This design was run with a modified .lib file in place of the original IHP SG13G2 PDK's. Gate delays, capacitances and power were changed (see the excerpt below), so these are not the results of the original IHP SG13G2. The PDK's .lef, .gds and wire RC files are unchanged.

==> src/rtl/dds_multi_core.sv <==
// Multi-channel DDS: per-channel phase accumulators with shadow/active register banks,
// a global coherent update strobe, linear frequency sweep and saturating gain/offset.
module dds_multi_core #(
    parameter int NUM_CH    = 2,
    parameter int ACC_W     = 28,
    parameter int PHASE_W   = 12,
    parameter int OUT_W     = 8,
    parameter int SWEEP_DIV = 256,
    localparam int CH_W     = (NUM_CH > 1) ? $clog2(NUM_CH) : 1
) (
    input  logic                    clk,
    input  logic                    rst,
    input  logic                    wr_en,
    input  logic [CH_W-1:0]         wr_ch,
    input  logic [2:0]              wr_addr,
    input  logic [ACC_W-1:0]        wr_data,
    input  logic                    update,
    output logic [NUM_CH*OUT_W-1:0] dds_output,
    output logic [NUM_CH-1:0]       wrap
);
    localparam int CNT_W = (SWEEP_DIV > 1) ? $clog2(SWEEP_DIV) : 1;

    logic [ACC_W-1:0]   sh_freq_q  [NUM_CH];
    logic [ACC_W-1:0]   sh_freq_d  [NUM_CH];
    logic [PHASE_W-1:0] sh_phase_q [NUM_CH];
    logic [PHASE_W-1:0] sh_phase_d [NUM_CH];
    logic [1:0]         sh_mode_q  [NUM_CH];
    logic [1:0]         sh_mode_d  [NUM_CH];
    logic [7:0]         sh_gain_q  [NUM_CH];
    logic [7:0]         sh_gain_d  [NUM_CH];
    logic [OUT_W-1:0]   sh_off_q   [NUM_CH];
    logic [OUT_W-1:0]   sh_off_d   [NUM_CH];
    logic [ACC_W-1:0]   sh_step_q  [NUM_CH];
    logic [ACC_W-1:0]   sh_step_d  [NUM_CH];
    logic [ACC_W-1:0]   sh_lim_q   [NUM_CH];
    logic [ACC_W-1:0]   sh_lim_d   [NUM_CH];
    logic               sh_en_q    [NUM_CH];
    logic               sh_en_d    [NUM_CH];
    logic               sh_clr_q   [NUM_CH];
    logic               sh_clr_d   [NUM_CH];

    logic [ACC_W-1:0]   act_freq_q  [NUM_CH];
    logic [PHASE_W-1:0] act_phase_q [NUM_CH];
    logic [1:0]         act_mode_q  [NUM_CH];
    logic [7:0]         act_gain_q  [NUM_CH];
    logic [OUT_W-1:0]   act_off_q   [NUM_CH];
    logic [ACC_W-1:0]   act_step_q  [NUM_CH];
    logic [ACC_W-1:0]   act_lim_q   [NUM_CH];
    logic               act_en_q    [NUM_CH];
    logic [ACC_W-1:0]   start_q     [NUM_CH];

    logic [ACC_W-1:0]   acc_q      [NUM_CH];
    logic [ACC_W:0]     acc_sum    [NUM_CH];
    logic [ACC_W:0]     sweep_sum  [NUM_CH];
    logic [PHASE_W-1:0] phase_p0   [NUM_CH];
    logic [OUT_W-1:0]   wave_p0    [NUM_CH];
    logic [OUT_W-1:0]   wave_p1_q  [NUM_CH];
    logic [NUM_CH*OUT_W-1:0] out_p2_q;
    logic [NUM_CH-1:0]  wrap_q;
    logic [CNT_W-1:0]   cnt_q;
    logic               tick;

    function automatic logic [OUT_W-1:0] wave_f(input logic [PHASE_W-1:0] p, input logic [1:0] mode);
        logic [OUT_W-1:0] tri_w;
        tri_w = p[PHASE_W-2 -: OUT_W];
        case (mode)
            2'd0:    return p[PHASE_W-1 -: OUT_W];
            2'd1:    return p[PHASE_W-1] ? ~tri_w : tri_w;
            2'd2:    return {OUT_W{p[PHASE_W-1]}};
            default: return '0;
        endcase
    endfunction

    // gain is unsigned Q1.7, so 128 passes the wave through unchanged
    function automatic logic [OUT_W-1:0] scale_sat(input logic [OUT_W-1:0] w, input logic [7:0] g,
                                                   input logic [OUT_W-1:0] off);
        logic [OUT_W+7:0] prod;
        logic [OUT_W+8:0] sum;
        prod = (OUT_W+8)'(w) * (OUT_W+8)'(g);
        sum  = (OUT_W+9)'(prod >> 7) + (OUT_W+9)'(off);
        if (sum > (OUT_W+9)'({OUT_W{1'b1}})) return '1;
        return sum[OUT_W-1:0];
    endfunction

    assign tick = (cnt_q == CNT_W'(SWEEP_DIV - 1));

    always_comb begin
        for (int k = 0; k < NUM_CH; k++) begin
            sh_freq_d[k]  = sh_freq_q[k];
            sh_phase_d[k] = sh_phase_q[k];
            sh_mode_d[k]  = sh_mode_q[k];
            sh_gain_d[k]  = sh_gain_q[k];
            sh_off_d[k]   = sh_off_q[k];
            sh_step_d[k]  = sh_step_q[k];
            sh_lim_d[k]   = sh_lim_q[k];
            sh_en_d[k]    = sh_en_q[k];
            sh_clr_d[k]   = sh_clr_q[k];
            // out-of-range channel numbers never match any k, so they are dropped
            if (wr_en && (int'(wr_ch) == k)) begin
                case (wr_addr)
                    3'd0:    sh_freq_d[k]  = wr_data;
                    3'd1:    sh_phase_d[k] = wr_data[PHASE_W-1:0];
                    3'd2:    sh_mode_d[k]  = wr_data[1:0];
                    3'd3:    sh_gain_d[k]  = wr_data[7:0];
                    3'd4:    sh_off_d[k]   = wr_data[OUT_W-1:0];
                    3'd5:    sh_step_d[k]  = wr_data;
                    3'd6:    sh_lim_d[k]   = wr_data;
                    default: begin
                        sh_en_d[k]  = wr_data[0];
                        sh_clr_d[k] = wr_data[1];
                    end
                endcase
            end
            acc_sum[k]   = {1'b0, acc_q[k]} + {1'b0, act_freq_q[k]};
            sweep_sum[k] = {1'b0, act_freq_q[k]} + {1'b0, act_step_q[k]};
            phase_p0[k]  = acc_q[k][ACC_W-1 -: PHASE_W] + act_phase_q[k];
            wave_p0[k]   = wave_f(phase_p0[k], act_mode_q[k]);
        end
    end

    always_ff @(posedge clk or posedge rst) begin
        if (rst) begin
            cnt_q    <= '0;
            out_p2_q <= '0;
            wrap_q   <= '0;
            for (int k = 0; k < NUM_CH; k++) begin
                sh_freq_q[k]   <= '0;
                sh_phase_q[k]  <= '0;
                sh_mode_q[k]   <= '0;
                sh_gain_q[k]   <= 8'd128;
                sh_off_q[k]    <= '0;
                sh_step_q[k]   <= '0;
                sh_lim_q[k]    <= '0;
                sh_en_q[k]     <= 1'b0;
                sh_clr_q[k]    <= 1'b0;
                act_freq_q[k]  <= '0;
                act_phase_q[k] <= '0;
                act_mode_q[k]  <= '0;
                act_gain_q[k]  <= 8'd128;
                act_off_q[k]   <= '0;
                act_step_q[k]  <= '0;
                act_lim_q[k]   <= '0;
                act_en_q[k]    <= 1'b0;
                start_q[k]     <= '0;
                acc_q[k]       <= '0;
                wave_p1_q[k]   <= '0;
            end
        end else begin
            cnt_q <= (update || tick) ? '0 : cnt_q + 1'b1;
            for (int k = 0; k < NUM_CH; k++) begin
                sh_freq_q[k]  <= sh_freq_d[k];
                sh_phase_q[k] <= sh_phase_d[k];
                sh_mode_q[k]  <= sh_mode_d[k];
                sh_gain_q[k]  <= sh_gain_d[k];
                sh_off_q[k]   <= sh_off_d[k];
                sh_step_q[k]  <= sh_step_d[k];
                sh_lim_q[k]   <= sh_lim_d[k];
                sh_en_q[k]    <= sh_en_d[k];
                sh_clr_q[k]   <= sh_clr_d[k] && !update;

                if (update && sh_clr_d[k]) begin
                    acc_q[k]  <= '0;
                    wrap_q[k] <= 1'b0;
                end else begin
                    acc_q[k]  <= acc_sum[k][ACC_W-1:0];
                    wrap_q[k] <= acc_sum[k][ACC_W];
                end

                // update takes priority over a coincident sweep tick
                if (update) begin
                    act_freq_q[k]  <= sh_freq_d[k];
                    act_phase_q[k] <= sh_phase_d[k];
                    act_mode_q[k]  <= sh_mode_d[k];
                    act_gain_q[k]  <= sh_gain_d[k];
                    act_off_q[k]   <= sh_off_d[k];
                    act_step_q[k]  <= sh_step_d[k];
                    act_lim_q[k]   <= sh_lim_d[k];
                    act_en_q[k]    <= sh_en_d[k];
                    start_q[k]     <= sh_freq_d[k];
                end else if (tick && act_en_q[k]) begin
                    act_freq_q[k] <= (sweep_sum[k] > {1'b0, act_lim_q[k]}) ? start_q[k]
                                                                          : sweep_sum[k][ACC_W-1:0];
                end

                // stage 1: wave register
                wave_p1_q[k] <= wave_p0[k];
                // stage 2: scaled sample register
                out_p2_q[k*OUT_W +: OUT_W] <= scale_sat(wave_p1_q[k], act_gain_q[k], act_off_q[k]);
            end
        end
    end

    assign dds_output = out_p2_q;
    assign wrap       = wrap_q;
endmodule

==> config.mk <==
export PLATFORM = ihp-sg13g2
export DESIGN_NAME = dds_multi_core
export DESIGN_NICKNAME = d
export VERILOG_FILES = /design/src/rtl/dds_multi_core.sv
export SDC_FILE = /design/constraint.sdc
export NUM_CORES = 2
export LEC_CHECK = 0
export BUFFER_PORTS_ARGS = -buffer_cell sg13g2_buf_2
export CAP_MARGIN = 25
export CORE_UTILIZATION = 55
export DETAILED_ROUTE_END_ITERATION = 10
export LIB_FILES = /design/modified/sg13g2_stdcell_typ_1p20V_25C.lib
export PLACE_DENSITY = 0.76
export SLEW_MARGIN = 20
export SYNTH_ARGS = -nofsm -noshare
export SYNTH_HDL_FRONTEND = slang
export SYNTH_SLANG_ARGS = --single-unit
==> constraint.sdc <==
create_clock -name clk -period 72.1 [get_ports clk]
set_clock_uncertainty 0.2 [all_clocks]
set_input_delay 7.21 -clock clk [delete_from_list [all_inputs] [get_ports clk]]
set_output_delay 7.21 -clock clk [all_outputs]
set_load 0.02 [all_outputs]
==> ihp-sg13g2_excerpts/config.mk <==
# Excerpt of ihp-sg13g2/config.mk
# The design's config.mk overrides what is set with ?=.
export DONT_USE_CELLS += \
sg13g2_lgcp_1 \
sg13g2_sighold \
sg13g2_slgcp_1 \
sg13g2_dfrbp_2
export CORE_MARGIN ?= 17.5
export PLACE_DENSITY ?= 0.65
export MIN_ROUTING_LAYER    ?= Metal2
export MAX_ROUTING_LAYER    ?= Metal5
==> ihp-sg13g2_excerpts/tech.lef <==
# Excerpt of ihp-sg13g2/lef/sg13g2_tech.lef
LAYER Metal2
  TYPE ROUTING ;
  DIRECTION VERTICAL ;
  PITCH 0.48 ;
  WIDTH 0.20 ;
END Metal2
LAYER Metal3
  TYPE ROUTING ;
  DIRECTION HORIZONTAL ;
  PITCH 0.42 ;
  WIDTH 0.20 ;
END Metal3
LAYER Metal4
  TYPE ROUTING ;
  DIRECTION VERTICAL ;
  PITCH 0.48 ;
  WIDTH 0.20 ;
END Metal4
LAYER Metal5
  TYPE ROUTING ;
  DIRECTION HORIZONTAL ;
  PITCH 0.42 ;
  WIDTH 0.20 ;
END Metal5
# Excerpt of ihp-sg13g2/lef/sg13g2_stdcell.lef
SITE CoreSite
  CLASS CORE ;
  SIZE 0.48 BY 3.78 ;
END CoreSite
==> ihp-sg13g2_excerpts/setRC.tcl <==
# Excerpt of ihp-sg13g2/setRC.tcl
# Resistance in kohm and capacitance in pF, per um of wire. Final timing uses extracted values instead.
set_layer_rc -layer Metal2 -resistance 2.53519E-03 -capacitance 1.69121E-04
set_layer_rc -layer Metal3 -resistance 1.54329E-03 -capacitance 1.82832E-04
set_layer_rc -layer Metal4 -resistance 6.31424E-04 -capacitance 1.66454E-04
set_layer_rc -layer Metal5 -resistance 6.84051E-04 -capacitance 8.57431E-05
set_wire_rc -signal -resistance 2.07259E-03 -capacitance 1.73072E-04
set_wire_rc -clock -resistance 2.48603E-03 -capacitance 1.44812E-04
==> ihp-sg13g2_excerpts/modified/cells.lib <==
/* modified .lib (not the original values) */
/* An excerpt, not the whole library; the values are the modified ones that the flow read. Cells:
   for some kinds of gate, the type with the most total area after synthesis. It also covers part of
   the worst setup path after synthesis. Some of that path's arcs have their delay table, with only
   the index points near the path's slews and loads. Where several tables fit an arc's edges, the
   slowest sets its delay; tables that set no delay on this path are left out. The other tables are
   samples, cut to their first index points. Everything else is left out. */
/* /design/modified/sg13g2_stdcell_typ_1p20V_25C.lib (modified) */
library (sg13g2_stdcell_typ_1p20V_25C) {
  delay_model : table_lookup;
  capacitive_load_unit (1,pf);
  leakage_power_unit : "1pW";
  time_unit : "1ns";
  voltage_unit : "1V";
  nom_voltage : 1.2;
  power_lut_template (POWER_7x7ds1) {
    variable_1 : input_transition_time;
    variable_2 : total_output_net_capacitance;
  }
  lu_table_template (TIMING_DELAY_7x7ds1) {
    variable_1 : input_net_transition;
    variable_2 : total_output_net_capacitance;
  }
  power_lut_template (passive_POWER_7x1ds1) {
    variable_1 : input_transition_time;
  }
  cell (sg13g2_a21oi_1) {
    area : 9.072;
    cell_leakage_power : 66.3967;
    pin (Y) {
      direction : "output";
      function : "!((A1*A2)+B1)";
      max_capacitance : 0.3;
    }
    pin (A1) {
      direction : "input";
      capacitance : 0.00334545;
    }
    pin (A2) {
      direction : "input";
      capacitance : 0.00338493;
    }
    pin (B1) {
      direction : "input";
      capacitance : 0.0031949;
    }
  }
  cell (sg13g2_a22oi_1) {
    area : 10.8486;
    pin (Y) {
      direction : "output";
      function : "!((A1*A2)+(B1*B2))";
      max_capacitance : 0.3;
      timing () {
        related_pin : "B1";
        timing_sense : negative_unate;
        timing_type : combinational;
        when : "(A1 * !A2)";
        cell_rise (TIMING_DELAY_7x7ds1) {
          index_1 ("0.0186, 0.0966");
          index_2 ("0.001, 0.0234, 0.039");
          values ( \
            "0.0860884, 0.28582, 0.422024", \
            "0.132266, 0.340093, 0.476718" \
          );
        }
      }
    }
    pin (A1) {
      direction : "input";
      capacitance : 0.00344501;
    }
    pin (A2) {
      direction : "input";
      capacitance : 0.00343622;
    }
    pin (B1) {
      direction : "input";
      capacitance : 0.00337204;
    }
    pin (B2) {
      direction : "input";
      capacitance : 0.00334708;
    }
  }
  cell (sg13g2_and2_1) {
    area : 9.072;
    cell_leakage_power : 111.464;
    pin (X) {
      direction : "output";
      function : "(A*B)";
      max_capacitance : 0.3;
      timing () {
        related_pin : "A";
        timing_sense : positive_unate;
        timing_type : combinational;
        cell_rise (TIMING_DELAY_7x7ds1) {
          index_1 ("0.0186, 0.0966");
          index_2 ("0.001, 0.0234, 0.039");
          values ( \
            "0.0908276, 0.185062, 0.244935", \
            "0.134927, 0.230496, 0.290265" \
          );
        }
      }
    }
    pin (A) {
      direction : "input";
      capacitance : 0.00266969;
    }
    pin (B) {
      direction : "input";
      capacitance : 0.00266293;
    }
  }
  cell (sg13g2_buf_1) {
    area : 7.2576;
    cell_leakage_power : 60.6744;
    pin (X) {
      direction : "output";
      function : "A";
      max_capacitance : 0.3;
      timing () {
        related_pin : "A";
        timing_sense : positive_unate;
        timing_type : combinational;
        cell_rise (TIMING_DELAY_7x7ds1) {
          index_1 ("0.0186, 0.0966, 0.174, 0.3294");
          index_2 ("0.0234, 0.039, 0.0648");
          values ( \
            "0.118774, 0.163658, 0.237744", \
            "0.153705, 0.198661, 0.272631", \
            "0.175902, 0.220773, 0.294867", \
            "0.208785, 0.253572, 0.327331" \
          );
        }
      }
    }
    pin (A) {
      direction : "input";
      capacitance : 0.0028066;
    }
  }
  cell (sg13g2_dfrbpq_1) {
    area : 48.9888;
    cell_leakage_power : 408.413;
    pin (Q) {
      direction : "output";
      function : "IQ";
      max_capacitance : 0.3;
      timing () {
        related_pin : "CLK";
        timing_sense : non_unate;
        timing_type : rising_edge;
        cell_rise (TIMING_DELAY_7x7ds1) {
          index_1 ("0.0186, 0.0966, 0.174");
          index_2 ("0.001, 0.0234");
          values ( \
            "0.184448, 0.261436", \
            "0.228782, 0.306448", \
            "0.259071, 0.336595" \
          );
        }
      }
    }
    pin (CLK) {
      direction : "input";
      capacitance : 0.00373907;
      internal_power () {
        rise_power (passive_POWER_7x1ds1) {
          index_1 ("0.0186, 0.0966, 0.174");
          values ( \
            "0.0150236, 0.0144983, 0.0145342" \
          );
        }
      }
    }
    pin (D) {
      direction : "input";
      capacitance : 0.00191649;
    }
    pin (RESET_B) {
      direction : "input";
      capacitance : 0.00686699;
    }
    ff (IQ,IQN) {
      clear : "RESET_B'";
      clocked_on : "CLK";
      next_state : "D";
    }
  }
  cell (sg13g2_inv_1) {
    area : 5.4432;
    cell_leakage_power : 32.7617;
    pin (Y) {
      direction : "output";
      function : "!(A)";
      max_capacitance : 0.3;
      timing () {
        related_pin : "A";
        timing_sense : negative_unate;
        timing_type : combinational;
        cell_rise (TIMING_DELAY_7x7ds1) {
          index_1 ("0.0186, 0.0966");
          index_2 ("0.001, 0.0234, 0.039");
          values ( \
            "0.0329035, 0.135835, 0.205019", \
            "0.0637334, 0.203806, 0.275747" \
          );
        }
      }
    }
    pin (A) {
      direction : "input";
      capacitance : 0.00275275;
    }
  }
  cell (sg13g2_mux2_1) {
    area : 18.144;
    cell_leakage_power : 172.437;
    pin (X) {
      direction : "output";
      function : "(!S*A0)+(S*A1)";
      max_capacitance : 0.3;
      timing () {
        related_pin : "S";
        timing_sense : negative_unate;
        timing_type : combinational;
        when : "(A0 * !A1)";
        cell_fall (TIMING_DELAY_7x7ds1) {
          index_1 ("0.174, 0.3294");
          index_2 ("0.001, 0.0234");
          values ( \
            "0.21066, 0.282477", \
            "0.243922, 0.315842" \
          );
        }
      }
      internal_power () {
        related_pin : "S";
        rise_power (POWER_7x7ds1) {
          index_1 ("0.0186, 0.0966");
          index_2 ("0.001, 0.0234");
          values ( \
            "0.00735218, 0.00766047", \
            "0.0072782, 0.00757085" \
          );
        }
      }
    }
    pin (A0) {
      direction : "input";
      capacitance : 0.00272494;
    }
    pin (A1) {
      direction : "input";
      capacitance : 0.00282692;
    }
    pin (S) {
      direction : "input";
      capacitance : 0.0049493;
    }
  }
  cell (sg13g2_nand2_1) {
    area : 7.2576;
    cell_leakage_power : 69.8712;
    pin (Y) {
      direction : "output";
      function : "!(A*B)";
      max_capacitance : 0.3;
    }
    pin (A) {
      direction : "input";
      capacitance : 0.0031168;
    }
    pin (B) {
      direction : "input";
      capacitance : 0.00321637;
    }
  }
  cell (sg13g2_nand2b_1) {
    area : 9.072;
    pin (Y) {
      direction : "output";
      function : "!(!A_N*B)";
      max_capacitance : 0.3;
      timing () {
        related_pin : "B";
        timing_sense : negative_unate;
        timing_type : combinational;
        cell_fall (TIMING_DELAY_7x7ds1) {
          index_1 ("0.0966, 0.174");
          index_2 ("0.001, 0.0234");
          values ( \
            "0.0997056, 0.273785", \
            "0.122944, 0.324095" \
          );
        }
      }
    }
    pin (A_N) {
      direction : "input";
      capacitance : 0.00242155;
    }
    pin (B) {
      direction : "input";
      capacitance : 0.0032674;
    }
  }
  cell (sg13g2_nor2_1) {
    area : 7.2576;
    cell_leakage_power : 67.9973;
    pin (Y) {
      direction : "output";
      function : "!(A+B)";
      max_capacitance : 0.3;
    }
    pin (A) {
      direction : "input";
      capacitance : 0.00291905;
    }
    pin (B) {
      direction : "input";
      capacitance : 0.0028023;
    }
  }
  cell (sg13g2_nor2b_1) {
    area : 9.072;
    pin (Y) {
      direction : "output";
      function : "!(A+!B_N)";
      max_capacitance : 0.3;
      timing () {
        related_pin : "B_N";
        timing_sense : positive_unate;
        timing_type : combinational;
        cell_rise (TIMING_DELAY_7x7ds1) {
          index_1 ("0.0186, 0.0966, 0.174");
          index_2 ("0.001, 0.0234");
          values ( \
            "0.121495, 0.343406", \
            "0.178175, 0.400505", \
            "0.214611, 0.437247" \
          );
        }
      }
    }
    pin (A) {
      direction : "input";
      capacitance : 0.00280654;
    }
    pin (B_N) {
      direction : "input";
      capacitance : 0.00217529;
    }
  }
  cell (sg13g2_o21ai_1) {
    area : 9.072;
    cell_leakage_power : 73.4512;
    pin (Y) {
      direction : "output";
      function : "!((A1+A2)*B1)";
      max_capacitance : 0.3;
      timing () {
        related_pin : "B1";
        timing_sense : negative_unate;
        timing_type : combinational;
        when : "(!A1 * A2)";
        cell_fall (TIMING_DELAY_7x7ds1) {
          index_1 ("0.0966, 0.174, 0.3294");
          index_2 ("0.001, 0.0234");
          values ( \
            "0.0574769, 0.184694", \
            "0.0698393, 0.222497", \
            "0.0856559, 0.280791" \
          );
        }
      }
    }
    pin (A1) {
      direction : "input";
      capacitance : 0.0034727;
    }
    pin (A2) {
      direction : "input";
      capacitance : 0.00344082;
    }
    pin (B1) {
      direction : "input";
      capacitance : 0.00330592;
    }
  }
  cell (sg13g2_or2_1) {
    area : 9.072;
    cell_leakage_power : 94.2139;
    pin (X) {
      direction : "output";
      function : "(A+B)";
      max_capacitance : 0.3;
      timing () {
        related_pin : "A";
        timing_sense : positive_unate;
        timing_type : combinational;
        cell_rise (TIMING_DELAY_7x7ds1) {
          index_1 ("0.0186, 0.0966");
          index_2 ("0.001, 0.0234");
          values ( \
            "0.100333, 0.217767", \
            "0.166484, 0.28485" \
          );
        }
      }
    }
    pin (A) {
      direction : "input";
      capacitance : 0.00330813;
    }
    pin (B) {
      direction : "input";
      capacitance : 0.00307814;
    }
  }
  cell (sg13g2_xnor2_1) {
    area : 14.5152;
    cell_leakage_power : 161.657;
    pin (Y) {
      direction : "output";
      function : "!(A^B)";
      max_capacitance : 0.3;
      timing () {
        related_pin : "A";
        timing_sense : non_unate;
        timing_type : combinational;
        cell_rise (TIMING_DELAY_7x7ds1) {
          index_1 ("0.0186, 0.0966");
          index_2 ("0.001, 0.0234, 0.039");
          values ( \
            "0.0538521, 0.184551, 0.273584", \
            "0.0811184, 0.216397, 0.30579" \
          );
        }
      }
      internal_power () {
        related_pin : "B";
        rise_power (POWER_7x7ds1) {
          index_1 ("0.0186, 0.0966, 0.174");
          index_2 ("0.001, 0.0234, 0.039");
          values ( \
            "0.00795466, 0.0079216, 0.00774113", \
            "0.00761747, 0.00777512, 0.00773681", \
            "0.00762305, 0.00778906, 0.00773407" \
          );
        }
      }
    }
    pin (A) {
      direction : "input";
      capacitance : 0.00545314;
    }
    pin (B) {
      direction : "input";
      capacitance : 0.00493566;
    }
  }
}
(results with the modified .lib)
* Word-level counts from Yosys, hierarchy flattened
Cells that the tools add are included.
** Cells by class
- $add $sub $neg :: 9
- $mul :: 2
- Magnitude comparators :: 4
- Equality and inequality tests :: 11
- Multiplexer cells :: 57
- Bitwise logic cells :: 3
- Reduce and logical (&&, ||, !) cells :: 16
** Operators with widths (number)
- 28-bit 2-to-1 mux :: 20
- 8-bit 2-to-1 mux :: 15
- 28-bit by 28-bit adder with 29-bit output :: 4
- 29-bit by 28-bit greater-than comparator with 1-bit output :: 2
- 12-bit 2-to-1 mux :: 4
- 8-bit one-hot mux with 3 select lines :: 2
- 8-bit by 8-bit multiplier with 16-bit output :: 2
- 12-bit adder :: 2
- 9-bit by 8-bit adder with 10-bit output :: 2
- 10-bit by 8-bit greater-than comparator with 1-bit output (second input constant) :: 2
- 8-bit inverter :: 2
- 1-bit 2-to-1 mux :: 12
- 3-bit == test (second input constant) :: 3
- 8-bit by 1-bit adder with 8-bit output (second input constant) :: 1
- 8-bit == test (second input constant) :: 1
- 1-bit logical AND :: 8
- 2-bit 2-to-1 mux :: 4
- 7-bit OR reduction :: 1
- 3-bit by 2-bit == test with 1-bit output (second input constant) :: 2
- 2-bit by 1-bit == test with 1-bit output (second input constant) :: 2
- 2-bit == test (second input constant) :: 2
- 2-bit zero test :: 2
- 2-bit nonzero test :: 2
- 3-bit by 1-bit == test with 1-bit output (second input constant) :: 1
- 4 further kinds :: 4
** Word-level totals
- Bits in registers :: 616
- Output and inout port bits :: 18
- Word-level logic and storage cells :: 145

* Depth between registers and ports, before layout
- Depth after elaboration :: 6
- Mapped depth :: 29
- Depth with buffers taken out :: 21

* Worst setup path after synthesis
OpenSTA, ideal clock, no wires.
- Path kind :: in2reg
- Start point :: input wr_en
- End point :: register act_freq_q[37] (netlist name)
- Arrival :: 9059 ps
- Data required time :: 71747 ps
- Setup slack :: 62688 ps
- Cell stages on the path :: 10
- Cell sequence :: nor2b_1 -> nand2b_1 -> nor3_1 -> buf_1 -> buf_1 -> buf_1 -> buf_1 -> mux2_1 -> a22oi_1 -> o21ai_1
** RTL lines
- from (decl) :: RTL line 13 : input logic wr_en,
- to (signal, indexed assignment) :: RTL line 171 : act_freq_q[k] <= sh_freq_d[k];
- to (signal, indexed assignment) :: RTL line 181 : act_freq_q[k] <= (sweep_sum[k] > {1'b0, act_lim_q[k]}) ? start_q[k]
- to (decl) :: RTL line 42 : logic [ACC_W-1:0] act_freq_q [NUM_CH];

* The excerpt's cells in the synthesized netlist
** Instances and area
- dfrbpq_1 :: number 616, area of all instances 30177.1 µm²
- mux2_1 :: number 371, area of all instances 6731.4 µm²
- xnor2_1 :: number 340, area of all instances 4935.2 µm²
- o21ai_1 :: number 401, area of all instances 3637.9 µm²
- nand2_1 :: number 490, area of all instances 3556.2 µm²
- buf_1 :: number 375, area of all instances 2721.6 µm²
- nor2_1 :: number 328, area of all instances 2380.5 µm²
- a21oi_1 :: number 239, area of all instances 2168.2 µm²
- inv_1 :: number 210, area of all instances 1143.1 µm²
- a22oi_1 :: number 94, area of all instances 1019.8 µm²
- and2_1 :: number 90, area of all instances 816.5 µm²
- or2_1 :: number 87, area of all instances 789.3 µm²
- nand2b_1 :: number 75, area of all instances 680.4 µm²
- nor2b_1 :: number 53, area of all instances 480.8 µm²
- other types (25) :: number 725, area of all instances 8854.3 µm²
- all cells :: number 4494, area of all instances 70092.2 µm²

* Worst setup path after synthesis, arc by arc
OpenSTA, ideal clock, no wires.
** Start of the path
- Path kind :: in2reg
- Input arrival :: 7.2100 ns
** Arc by arc
- nor2b_1 :: arc B_N to Y, transitions rise to rise, slew at the input 0.0000 ns, load 0.0067 pF, arc delay 0.1648 ns
- nand2b_1 :: arc B to Y, transitions rise to fall, slew at the input 0.1247 ns, load 0.0111 pF, arc delay 0.1912 ns
- nor3_1 :: arc C to Y, transitions fall to rise, slew at the input 0.1411 ns, load 0.0028 pF, arc delay 0.1807 ns
- buf_1 :: arc A to X, transitions rise to rise, slew at the input 0.1597 ns, load 0.0270 pF, arc delay 0.1821 ns
- buf_1 :: arc A to X, transitions rise to rise, slew at the input 0.1225 ns, load 0.0342 pF, arc delay 0.1923 ns
- buf_1 :: arc A to X, transitions rise to rise, slew at the input 0.1521 ns, load 0.0478 pF, arc delay 0.2398 ns
- buf_1 :: arc A to X, transitions rise to rise, slew at the input 0.2086 ns, load 0.0500 pF, arc delay 0.2595 ns
- mux2_1 :: arc S to X, transitions rise to fall, slew at the input 0.2178 ns, load 0.0082 pF, arc delay 0.2432 ns
- a22oi_1 :: arc B1 to Y, transitions fall to rise, slew at the input 0.0556 ns, load 0.0034 pF, arc delay 0.1298 ns
- o21ai_1 :: arc B1 to Y, transitions rise to fall, slew at the input 0.1137 ns, load 0.0019 pF, arc delay 0.0657 ns
** End of the path
- Arrival :: 9.0592 ns
- Data required time :: 71.7468 ns
- Setup slack :: 62.6876 ns

(results with the modified .lib)
==> key figures <==
Place
  – Routability cong.: 0.488
  – Post-DP HPWL: 98.0 mm
  – PortBufs: 53

Floorplanning
  – Core Footprint: 127000 sq um
  – Rows: 94
  – Die H: 392 um
  – I/O Pins: 54
  – Die width: 392 um
  – TAP cells: 0
  – Initial Util: 0.553
  – Die area: 154000 sq um

GRT
  – Initial antenna violation count: 1
  – GRT Total Usage: 0.107
  – Number of global-route vias before repair: 30203
  – Largest net degree at the start of global routing: 17
  – GRT overflow: 0
  – Global-route wire length before repair: 201 mm

Timing
  – Final setup viols: 0
  – Max-slew violations: 0
  – Final hold vios: 0
  – Hold Slack: 0.169 ns
  – Achievable clock frequency: 95.5 MHz
  – Slew of the pin with the lowest slew margin: 1.41 ns
  – Max-fanout violation count: 1
  – Worst slew margin: 0.437
  – Final period utilization: 0.145
  – Fin crit period: 10.47 ns
  – RSZ-0062 raised after global routing: false
  – Setup_tns: 0 ns

Setup path
  – Crit path capture type: register
  – WP data arrival: 10.49 ns
  – Top delay family on crit path: simple AND/OR/NAND/NOR gates
  – Worst Path Buf+Inv: 4
  – Crit-path slowest cell: nor3_1
  – Top cell by count, worst path: buf_1
  – Setup CP Type: primary input to register
  – WP data required: 72.12 ns
  – Worst Path Max Fanout: 8
  – Slowest stage delay, CP: 0.74 ns
  – Critical-path cell list: buf_2 > nor2b_1 > nand2_1 > nor3_1 > buf_1 > buf_1 > buf_1 > mux2_1 > or2_1 > nand3_1 > or2_1 > nand3_1
  – Crit path launch: wr_en
  – Worst R2R Start: act_freq_q[1]$_DFFE_PP0P_
  – Crit start category: primary input

Detailed routing
  – Via count: 30126
  – Pre-antenna DRT Iters: 5
  – WL final: 129 mm
  – Vias per inst: 6.69
  – Post-DRT Antenna Nets: 0
  – Detailed Route Iter0 Violations: 1582
  – Drt wl/cell: 28.5 um
  – Drt drc: 0

Flow run
  – Max-cap violations: 0

Power and ir drop
  – Tot Pwr: 1950 uW
  – VDD IR-drop max: 0.00101 V
  – Pwr dens: 26.5 nW/um^2
  – Pleak: 2.57 uW

Worst hold path
  – Min-delay src: start_q[38]$_DFFE_PP0P_
  – Worst Hold Class: register to register

Logic synthesis
  – Avg Inst Size Synth: 15.6 sq um
  – Synth Instances: 4494
  – Post-Syn Area: 70100 sq um
  – Cell taking the most area after synthesis: dfrbpq_1
  – Share of the synthesized area in the top cell type: 0.431
  – Netlist cell types: 39
  – Synth warn: 1
  – Synth Flop Type: dfrbpq_1
  – Most common cell in the netlist: dfrbpq_1
  – Synth cell count leaders: dfrbpq_1, nand2_1, o21ai_1
  – Top post-synthesis cells by area: dfrbpq_1, mux2_1, xnor2_1, o21ai_1, nand2_1
  – Syn nets: 4530
  – Sequential fraction of the synthesis area: 0.431
  – #FFs+latches synth: 616

Clocking
  – CTS H-tree lvls: 4
  – Total CTS buffers: 94
  – Clock sinks: 616
  – Post-cts hold buffer count: 0
  – CTS Buffer Depth: 3
  – CTS tree: done
  – # resized after CTS: 0
  – Setup bufs post-CTS: 0
  – Later-pin clock latency in the skew report: 0.38 ns
  – Clock-pin slew on the worst setup and hold paths: 0.03 ns
  – Root Buffer: buf_16

Layout
  – Layout Nets: 4539
  – Final core occ: 0.580
  – Ant. Diodes: 0
  – Area Overhead vs Synth: 4.91%
  – Layout cell share with drive strength beyond 1: 0.0400

Status
  – Failing checks: max-fanout violations
  – Outcome: finished with violations
## stage by stage
stage	instance area, sq um	instances	setup WS, ns
after CTS	73500	4504	61.77
after floorplan	70100	4494	41.55
after detailed placement	69100	4407	61.32
after global routing	73500	4504	61.50
final	73500	4504	61.63
after global placement	69100	4407	61.39
## final timing paths
check                                                   to  slack [ns]  depth (start not counted)
worst max-delay path            act_freq_q[16]$_DFFE_PP0P_       61.63                         12
worst min-delay path               start_q[38]$_DFFE_PP0P_        0.17                          2
worst max register to register   act_freq_q[7]$_DFFE_PP0P_       64.28                         22
worst min register to register     start_q[38]$_DFFE_PP0P_        0.17                          2
max in group asynchronous        act_freq_q[3]$_DFFE_PP0P_       62.32                         10
min in group asynchronous           sh_lim_q[22]$_DFF_PP0_        7.22                          3
## cell families after synthesis
kind of cell | count (synthesis) | share of synthesized area
compound gates | 893 | 0.128
xor+xnor | 475 | 0.0984
flops | 616 | 0.431
buf+inv | 663 | 0.0694
mux | 371 | 0.0960
simple gates | 1476 | 0.177
## registers in the layout, indices dropped and copies added (netlist names), 24 cells and up
register / cells
sh_lim_q: 56
sh_freq_q: 56
act_phase_q: 24
act_freq_q: 56
sh_phase_q: 24
act_step_q: 56
sh_step_q: 56
act_lim_q: 56
start_q: 56
acc_q: 56
## report_power, final
group / internal [uW] / switching (uW) / total [uW]
logic: 315 / 449 / 765
registers: 817 / 57.0 / 874
clock network: 184 / 122 / 308
## layout by cell type (no fill, tap or decap)
cell type,count
dfrbpq_1,616
nand2_1,490
o21ai_1,401
mux2_1,371
xnor2_1,340
nor2_1,328
buf_1,312
a21oi_1,239
inv_1,210
xor2_1,135
nand3_1,120
buf_16,97
a22oi_1,94
and2_1,90
or2_1,87
nor3_1,81
a21o_1,79
nand2b_1,75
a221oi_1,67
nor2b_1,53
buf_2,53
nand4_1,37
and3_1,25
nor4_1,20
or3_1,18
nand3b_1,16
and4_1,15
a21oi_2,12
or4_1,5
nor4_2,5
nand2_2,5
nor3_2,3
inv_8,1
nor2_2,1
and2_2,1
nand2b_2,1
a21o_2,1
## area by class of cell
cell class	instances	area, sq um
timing repair buffer	365	2750
clock buffer	97	4400
sequential	616	30200
inverter	211	1160
multi-input combinational	3215	35100
fill	6480	53200
## worst reg2reg max path: cells and delay by family, from the launching register on
family | cells | stage delay [ns]
simple gates | 11 | 3.66
compound gates | 9 | 2.94
buf+inv | 2 | 0.58
flops | 1 | 0.31
## layer usage
layer | GRT usage | up-vias | routed length (um)
Metal5 | 0 | - | 82
Metal4 | 0.000874 | 14 | 3440
Metal3 | 0.183 | 611 | 60400
Metal2 | 0.250 | 13998 | 64600
Metal1 | - | 15503 | -
Power figures use the tool's default switching activity.
